<file path="config.mk">
export PLATFORM = asap7
export DESIGN_NAME = strip_transition_counter
export DESIGN_NICKNAME = d
export VERILOG_FILES = /design/src/rtl/strip_feature_pkg.sv /design/src/rtl/strip_popcount.sv /design/src/rtl/strip_transition_counter.sv
export SDC_FILE = /design/constraint.sdc
export NUM_CORES = 1
export LEC_CHECK = 0
export BUFFER_PORTS_ARGS = -buffer_cell BUFx2_ASAP7_75t_R
export CAP_MARGIN = 20
export CORE_ASPECT_RATIO = 0.7
export CORE_MARGIN = 1
export CORE_UTILIZATION = 45
export CORNER = WC
export DETAILED_ROUTE_END_ITERATION = 8
export GPL_ROUTABILITY_DRIVEN = 0
export GPL_TIMING_DRIVEN = 1
export HOLD_SLACK_MARGIN = 3.0
export PLACE_DENSITY = 0.65
export SETUP_SLACK_MARGIN = 5.0
export SLEW_MARGIN = 15
export SYNTH_ARGS = -nofsm -noshare
export SYNTH_HDL_FRONTEND = slang
export SYNTH_SLANG_ARGS = --single-unit
</file>
<file path="constraint.sdc">
# times in ps, capacitances in fF
create_clock -name clk -period 1760 [get_ports clk]
set_input_delay 0 -clock clk [delete_from_list [all_inputs] [get_ports clk]]
set_output_delay 0 -clock clk [all_outputs]
set_load 3 [all_outputs]
</file>
<file path="src/rtl/strip_feature_pkg.sv">
// Shared parameters and mode encoding for the strip feature blocks.
// Imported by the strip transition counter and its helpers.
package strip_feature_pkg;

    localparam int HEIGHT_DEF = 28;
    localparam int WIDTH_DEF  = 28;
    localparam int CNT_W_DEF  = 16;

    localparam int MODE_V = 0;
    localparam int MODE_H = 1;

    typedef logic [1:0] mode_t;

endpackage

</file>
<file path="src/rtl/strip_popcount.sv">
// Combinational population count of an N-bit vector.
// Count width is clog2(N+1) so an all-ones input still fits.
module strip_popcount #(
    parameter int N = 8
) (
    input  logic [N-1:0]             bits,
    output logic [$clog2(N+1)-1:0]   count
);

    localparam int CW = $clog2(N + 1);

    always_comb begin
        count = '0;
        for (int i = 0; i < N; i++) begin
            count = count + CW'(bits[i]);
        end
    end

endmodule

</file>
<file path="src/rtl/strip_transition_counter.sv">
// Counts vertical and horizontal pixel transitions over a frame of strips.
// Two-stage datapath: per-strip counts, then saturating frame totals.
module strip_transition_counter
    import strip_feature_pkg::*;
#(
    parameter int HEIGHT = HEIGHT_DEF,
    parameter int WIDTH  = WIDTH_DEF,
    parameter int CNT_W  = CNT_W_DEF
) (
    input  logic              clk,
    input  logic              rst_n,
    input  logic              clear,
    input  logic [1:0]        mode,
    input  logic              in_valid,
    output logic              in_ready,
    input  logic [HEIGHT-1:0] in_strip,
    input  logic              in_last,
    output logic              out_valid,
    input  logic              out_ready,
    output logic [CNT_W-1:0]  out_vcount,
    output logic [CNT_W-1:0]  out_hcount,
    output logic [CNT_W-1:0]  out_strips,
    output logic              out_truncated
);

    localparam int VW = $clog2(HEIGHT);
    localparam int HW = $clog2(HEIGHT + 1);
    localparam int IW = (WIDTH > 1) ? $clog2(WIDTH) : 1;
    localparam int SW = CNT_W + HW + 1;

    typedef enum logic [1:0] {IDLE, ACCUM, HOLD} state_t;

    state_t            state;
    logic              started;
    logic [HEIGHT-1:0] prev;
    logic [IW-1:0]     idx;
    mode_t             mode_q;
    mode_t             mode_eff;

    logic              s1_valid;
    logic              s1_first;
    logic              s1_end;
    logic              s1_trunc;
    logic [VW-1:0]     s1_v;
    logic [HW-1:0]     s1_h;

    logic [VW-1:0]     vc;
    logic [HW-1:0]     hc;
    logic              first;
    logic              accept;
    logic              at_max;
    logic              frame_end;

    function automatic logic [CNT_W-1:0] sat_add(
        input logic [CNT_W-1:0] a,
        input logic [HW-1:0]    b
    );
        logic [SW-1:0] s;
        s = SW'(a) + SW'(b);
        if (s > SW'({CNT_W{1'b1}})) begin
            return '1;
        end
        return s[CNT_W-1:0];
    endfunction

    // Stall while a frame-end strip sits in stage 1 so frames never abut.
    assign in_ready  = started && (state != HOLD) && !(s1_valid && s1_end);
    assign accept    = in_valid && in_ready && !clear;
    assign first     = (state == IDLE);
    assign mode_eff  = first ? mode : mode_q;
    assign at_max    = (idx == IW'(WIDTH - 1));
    assign frame_end = in_last || at_max;

    strip_popcount #(.N(HEIGHT - 1)) u_vpop (
        .bits  (in_strip[HEIGHT-2:0] ^ in_strip[HEIGHT-1:1]),
        .count (vc)
    );

    strip_popcount #(.N(HEIGHT)) u_hpop (
        .bits  (in_strip ^ prev),
        .count (hc)
    );

    always_ff @(posedge clk or negedge rst_n) begin
        if (!rst_n) begin
            s1_valid <= 1'b0;
            s1_first <= 1'b0;
            s1_end   <= 1'b0;
            s1_trunc <= 1'b0;
            s1_v     <= '0;
            s1_h     <= '0;
            prev     <= '0;
            idx      <= '0;
            mode_q   <= '0;
        end else if (clear) begin
            s1_valid <= 1'b0;
            s1_first <= 1'b0;
            s1_end   <= 1'b0;
            s1_trunc <= 1'b0;
            s1_v     <= '0;
            s1_h     <= '0;
            prev     <= '0;
            idx      <= '0;
            mode_q   <= '0;
        end else begin
            s1_valid <= accept;
            if (accept) begin
                s1_first <= first;
                s1_end   <= frame_end;
                s1_trunc <= at_max && !in_last;
                s1_v     <= mode_eff[MODE_V] ? vc : '0;
                s1_h     <= (mode_eff[MODE_H] && !first) ? hc : '0;
                prev     <= in_strip;
                idx      <= frame_end ? '0 : idx + 1'b1;
                if (first) begin
                    mode_q <= mode;
                end
            end
        end
    end

    always_ff @(posedge clk or negedge rst_n) begin
        if (!rst_n) begin
            state         <= IDLE;
            started       <= 1'b0;
            out_valid     <= 1'b0;
            out_vcount    <= '0;
            out_hcount    <= '0;
            out_strips    <= '0;
            out_truncated <= 1'b0;
        end else begin
            started <= 1'b1;
            if (clear) begin
                state         <= IDLE;
                out_valid     <= 1'b0;
                out_vcount    <= '0;
                out_hcount    <= '0;
                out_strips    <= '0;
                out_truncated <= 1'b0;
            end else begin
                unique case (state)
                    IDLE: begin
                        if (accept) state <= ACCUM;
                    end
                    ACCUM: begin
                        if (s1_valid && s1_end) begin
                            state     <= HOLD;
                            out_valid <= 1'b1;
                        end
                    end
                    HOLD: begin
                        if (out_ready) begin
                            state     <= IDLE;
                            out_valid <= 1'b0;
                        end
                    end
                    default: state <= IDLE;
                endcase
                // First strip of a frame reloads the totals instead of adding.
                if (s1_valid) begin
                    out_vcount    <= sat_add(s1_first ? '0 : out_vcount, HW'(s1_v));
                    out_hcount    <= sat_add(s1_first ? '0 : out_hcount, s1_h);
                    out_strips    <= sat_add(s1_first ? '0 : out_strips, HW'(1));
                    out_truncated <= s1_trunc;
                end
            end
        end
    end

endmodule

</file>
==> flow_summary.yaml, run 1 <==
detailed_routing:
  drc: 0
  ant_nets: 0
  totalWireLength_mm: 2.246
  first_iter_violations: 258
  vias_per_cell: 6.966
  wl_per_cell_um: 1.984
  via_count: 7886
  drt_pre_antenna_iters: 3
  wl_m3_um: 987
  m2_length_um: 984
  m4_length_um: 227
placement:
  place_hpwl_mm: 1.588
  dp_slack_ps: 557.6
  io_buffers: 86
timing:
  hold_viol_final: 0
  max_slew.worst_pin.slew_ps: 243.4
  min_period_ps: 1203
  whs_ps: 8.834
  drv_slew: 0
  fmax_mhz: 830.9
  timing.setup.tns_ps: 0
  fin_crit_sh: 0.6838
  finClkSkew_ps: 10.04
  grt_setup_unrepaired: "false"
  layout_setup_ws_ps: 556.5
  slew_headroom: 0.2393
  setup_viol: 0
clock_tree:
  clk_path_buf_depth: 2
  cts_inserted_buffers: 9
  hold_buffers: 82
  h-tree-depth: 3
  clkLatencyLatePin_ps: 101
  cts_setup_buffers: 0
  clk_pin_slew_ps: 46
  cts_root_buf: "BUFx4"
  cts.sinks: 102
  cts_tree: "built"
yosys:
  syn_inst: 812
  yosysMostFrequentCell: "INVx1"
  async_flop_share: 1.000
  synth_ff_type: "DFFASRHQNx1"
  synth.top_cells.by_count: "INVx1 (127), DFFASRHQNx1 (102), BUFx2 (79)"
  ys_top_cells_by_area: "DFFASRHQNx1 (35%), FAx1 (8.1%), XNOR2x2 (6.9%), BUFx2 (5.2%), INVx1 (5.0%)"
  synth-seq-cells: 102
  yosysUniqueCellTypes: 36
  avgSynthCellArea_um2: 0.1365
  ys_warn_count: 1
  synth.top_cell.area_share: 0.3489
  synthesis.area_um2: 110.8
  ys_seq_area_frac: 0.3489
  synth_top_cell_by_area: "DFFASRHQNx1"
die:
  fp.dieArea_um2: 314.1
  die_h_um: 15.13
  start_util: 0.4577
  dieWidth_um: 20.76
  num_rows: 48
  ios: 87
  core_um2: 242.1
global_routing:
  grt_pass1_vias: 7107
  grt_pass1_wl_mm: 3.606
  overflow: 0
  grt_util_all_layers: 0.08923
  grt_start_max_net_pins: 54
critical_path:
  r2r_start: "prev[14]"
  worst_ep_arrival_time_ps: 1269
  max_stage_delay_ps: 126
  critPathSlowestCell: "FAx1"
  crit_path_max_fanout: 5
  required_ps: 1826
  path_class: "reg2reg"
  cp_common_cell: "FAx1"
  startpoint: "prev[14]"
  startpoint_type: "flop"
  cp-end-kind: "flop"
  path_cells: "XNOR2x2, FAx1, INVx1, FAx1, INVx1, FAx1, INVx1, FAx1, INVx1, FAx1, INVx1, FAx1, FAx1, INVx1, MAJx2, FAx1, XOR2x2, XNOR2x2, XNOR2x2, OAI22x1"
  r2r_setup_slack_ps: 557
final_layout:
  fin_nets: 1111
  drive_above_1_share: 0.3813
  fillers: 1332
  area.sequential_um2: 38.67
  syn_to_final_growth_pct: 15.34
  diodes: 0
  multi_input_area_um2: 60.26
  fin_util: 0.5279
pwr:
  vdd_drop_max_mv: 2.387
  powerDensity_mw_per_mm2: 2341
  leakagePower_nw: 1268
  finalPower_uw: 299.3
worst_hold_path:
  hold_path.class: "in2async"
job:
  cap_violations: 0
status:
  status: "finished clean"
through the flow:
step           area, um^2  cells
2_1_floorplan       115.3    914
4_1_cts             126.9   1119
5_1_grt             127.8   1132
3_3_place_gp        118.9   1021
6_report            127.8   1132
3_5_place_dp        118.9   1021
critical path, delay by kind of cell (launching register included):
family	cells	cell delay, ps
adder cells (fa/ha/maj)	9	642
XOR/XNOR	4	214
buffers and inverters	6	187
flip-flops	1	104
AO/OA/AOI/OAI	1	20
worst paths after layout:
path                                  to  cells past startpoint
hold / removal             out_strips[6]                      5
min in group clk                prev[21]                      4
setup reg to reg                 s1_h[3]                     20
max in group asynchronous       prev[19]                      5
hold reg to reg                  s1_h[4]                      1
setup / recovery                 s1_h[3]                     20
cell usage in the layout, fill, tap and decap left out, types with 3 or more instances in the layout:
cell	netlist	routed
AND2x2	17	17
AND3x1	14	14
AO21x1	43	43
AO221x1	10	10
AO32x1	7	7
AOI211x1	11	11
AOI21x1	7	7
BUFx2	79	185
BUFx3	2	3
BUFx4	0	10
BUFx8	0	3
DFFASRHQNx1	102	102
FAx1	44	44
INVx1	127	126
INVx2	4	5
MAJx2	4	4
NAND2x1	52	52
NOR2x1	31	31
OA211x2	40	40
OA21x2	21	21
OAI21x1	13	13
OAI22x1	11	11
OR2x2	18	18
OR3x1	33	33
OR4x1	19	19
OR5x1	8	8
TIEHIx1	1	103
XNOR2x2	48	48
XOR2x2	33	33
power breakdown:
group | switching [mW] | internal [mW]
Sequential | 0.00240 | 0.0352
Combinational | 0.102 | 0.125
Clock | 0.0179 | 0.0151
Total | 0.123 | 0.175
final cells by class:
| type | instances | area share |
|---|---|---|
| inverters | 131 | 0.04539 |
| repair buffers | 188 | 0.1086 |
| flip-flops and latches | 102 | 0.3025 |
| well taps | 96 | 0.02190 |
| clock buffers | 15 | 0.01426 |
| clock inverters | 1 | 0.0007984 |
| tie cells | 103 | 0.03524 |
| multi-input cells | 496 | 0.4714 |
per-layer routing:
layer | share of wire | GRT usage
M2 | 0.44 | 0.2390
M3 | 0.44 | 0.1548
M4 | 0.10 | 0.02837
M5 | 0.020 | 0.01736
M6 | 0 | 0
M7 | 0 | 0
cells by family (layout without fill, tap and decap cells):
family	Yosys count	after routing	synth area share
adder cells (fa/ha/maj)	48	48	0.08577
buffers and inverters	213	335	0.1071
AND/OR/NAND/NOR	196	196	0.1607
AO/OA/AOI/OAI	171	171	0.1800
flip-flops	102	102	0.3489
other	1	103	0.0003946
XOR/XNOR	81	81	0.1172
state kept, by name (all words and copies together), names as in the netlist, 2 cells and up:
register and cells:
prev 28, out_hcount 16, out_strips 16, out_vcount 16
idx 5, s1_h 5, s1_v 5, mode_q 2
state 2
(Power assumes the default switching activity.)
==> run 2: changes to the inputs <==
--- a/config.mk
+++ b/config.mk
@@ -15,7 +15,7 @@
 export GPL_ROUTABILITY_DRIVEN = 0
 export GPL_TIMING_DRIVEN = 1
 export HOLD_SLACK_MARGIN = 3.0
-export PLACE_DENSITY = 0.65
+export PLACE_DENSITY = 0.68
 export SETUP_SLACK_MARGIN = 5.0
 export SLEW_MARGIN = 15
 export SYNTH_ARGS = -nofsm -noshare
==> constraint.sdc (replaced) <==
# times in ps, capacitances in fF
create_clock -name clk -period 1060 [get_ports clk]
set_input_delay 0 -clock clk [delete_from_list [all_inputs] [get_ports clk]]
set_output_delay 0 -clock clk [all_outputs]
set_load 3 [all_outputs]
==> run 2 against run 1 <==
Critical path depth grew 1. Largest power group unchanged. Final area increased by 1.2%. Sequential power up 65%. Global-route usage down 0.086 points. Worst hold slack worse by 0.76 ps. The run now ends with negative setup slack unresolved. Largest cell class unchanged.
==> flow_summary.yaml, run 2 (synthesis results as in run 1) <==
placement:
  dp_slack_ps: -117.2
  placedCellCount: 1052
  place_hpwl_mm: 1.635
  io_buffers: 86
timing:
  setup_viol: 2
  max_slew.worst_pin.slew_ps: 238.4
  whs_ps: 8.069
  hold_viol_final: 0
  min_period_ps: 1157
  slew_headroom: 0.2550
  fmax_mhz: 864.3
  fin_crit_sh: 1.092
  finClkSkew_ps: 7.196
  drv_slew: 0
  layout_setup_ws_ps: -97.03
  grt_setup_unrepaired: "true"
die:
  ios: 87
  fp.dieArea_um2: 314.1
  start_util: 0.4577
  die_h_um: 15.13
  core_um2: 242.1
  num_rows: 48
  dieWidth_um: 20.76
detailed_routing:
  wl_m3_mm: 1.003
  via_count: 7919
  m2_length_um: 970
  m4_length_um: 206
  wl_per_cell_um: 1.938
  drc: 0
  totalWireLength_mm: 2.235
  drt_pre_antenna_iters: 4
  first_iter_violations: 221
  ant_nets: 0
  dr.max_layer_used: "M6"
  vias_per_cell: 6.868
pwr:
  powerDensity_mw_per_mm2: 3924
  finalPower_uw: 507.4
  vdd_drop_max_mv: 3.889
  leakagePower_nw: 1291
final_layout:
  finalNonFillerCells: 1153
  fillers: 1344
  drive_above_1_share: 0.3936
  final_common_cell: "BUFx2"
  fin_nets: 1132
  syn_to_final_growth_pct: 16.68
  diodes: 0
  top_register: "prev"
  layout_common_cells: "BUFx2 (205), INVx1 (126), TIEHIx1 (103)"
  largest_reg_flops: 28
critical_path:
  r2r_start: "prev[0]"
  r2r_setup_slack_ps: -97
  startpoint_type: "flop"
  crit_end: "s1_h[3]"
  reg2reg_to: "s1_h[3]"
  required_ps: 1123
  cp-end-kind: "flop"
  timing.reg2reg.worst_path_depth: 21
  path_class: "reg2reg"
  worst_ep_arrival_time_ps: 1220
  startpoint: "prev[0]"
  crit_path_max_fanout: 2
status:
  status: "finished, violations left"
  violations: "negative setup slack"
global_routing:
  grt_pass1_wl_mm: 3.593
  overflow: 0
  grt_util_all_layers: 0.08837
  grt_start_max_net_pins: 55
  grt_pass1_vias: 7119
worst_hold_path:
  hp-start: "in_strip[22]"
  hold_path.class: "in2reg"
job:
  cap_violations: 0
clock_tree:
  cts.sinks: 102
  clkLatencyLatePin_ps: 99
  h-tree-depth: 3
  cts_tree: "built"
  clk_pin_slew_ps: 45
  cts_inserted_buffers: 9
  cts_root_buf: "BUFx4"
  clk_path_buf_depth: 2
[run 2: worst min-delay path by stage]
| stage | to | cells past startpoint | slack (ps) |
|---|---|---|---|
| floorplan | idx[0] | 0 | -28 |
| global placement | idx[0] | 3 | 46 |
| detailed placement | idx[0] | 3 | 45 |
| CTS | prev[18] | 4 | 4 |
| global route | prev[12] | 4 | 3 |
| finish | prev[22] | 4 | 8 |
[run 2: area by class of cell]
cell class / instances / area (um^2) / area share
Clock buffer: 13 / 1.604 / 0.01240
Clock inverter: 3 / 0.2770 / 0.002142
Inverter: 131 / 5.803 / 0.04487
Multi-Input combinational cell: 496 / 60.26 / 0.4660
Sequential cell: 102 / 38.67 / 0.2990
Tap cell: 96 / 2.799 / 0.02165
Tie cell: 103 / 4.505 / 0.03484
Timing Repair Buffer: 209 / 15.41 / 0.1192
[run 2: worst max-delay path: stages (launching register included)]
cell and delay [ps]:
DFFASRHQNx1 104, XOR2x2 61, XOR2x2 45, FAx1 72, INVx1 29, FAx1 66
INVx1 31, FAx1 64, INVx1 28, FAx1 63, INVx1 31, FAx1 79
INVx1 27, FAx1 88, FAx1 47, INVx1 29, MAJx2 51, FAx1 38
XOR2x2 49, XNOR2x2 44, XNOR2x2 53, OAI22x1 20
[run 2: per-layer routing]
| metal | vias to the layer above | global-route usage |
|---|---|---|
| M7 | - | 0 |
| M6 | 0 | 0 |
| M5 | 3 | 0.01828 |
| M4 | 62 | 0.01920 |
| M3 | 446 | 0.1590 |
| M2 | 4493 | 0.2374 |
| M1 | 2915 | - |
[run 2: repair_timing]
| item | 4_1_cts | 5_1_grt |
|---|---|---|
| endpoints found under the setup margin | 3 | 4 |
| hold buffers | 69 | 8 |
| pin swaps | 7 | 1 |
| setup buffers | 6 | 2 |
| endpoints found under the hold margin | 100 | 8 |
[run 2: per-stage QoR]
step / TNS (ps) / utilization / area (um^2)
floorplan: -71.89 / - / 115.3
global route: -346.3 / 0.5341 / 129.3
global placement: -184.7 / 0.5003 / 121.1
finish: -186.1 / 0.5341 / 129.3
detailed placement: -240.9 / 0.5003 / 121.1
CTS: -199.0 / 0.5311 / 128.6
[run 2: report_power, final]
| group | switching, mW | internal [mW] |
|---|---|---|
| Clock | 0.0305 | 0.0233 |
| Sequential | 0.00374 | 0.0584 |
| Combinational | 0.175 | 0.216 |
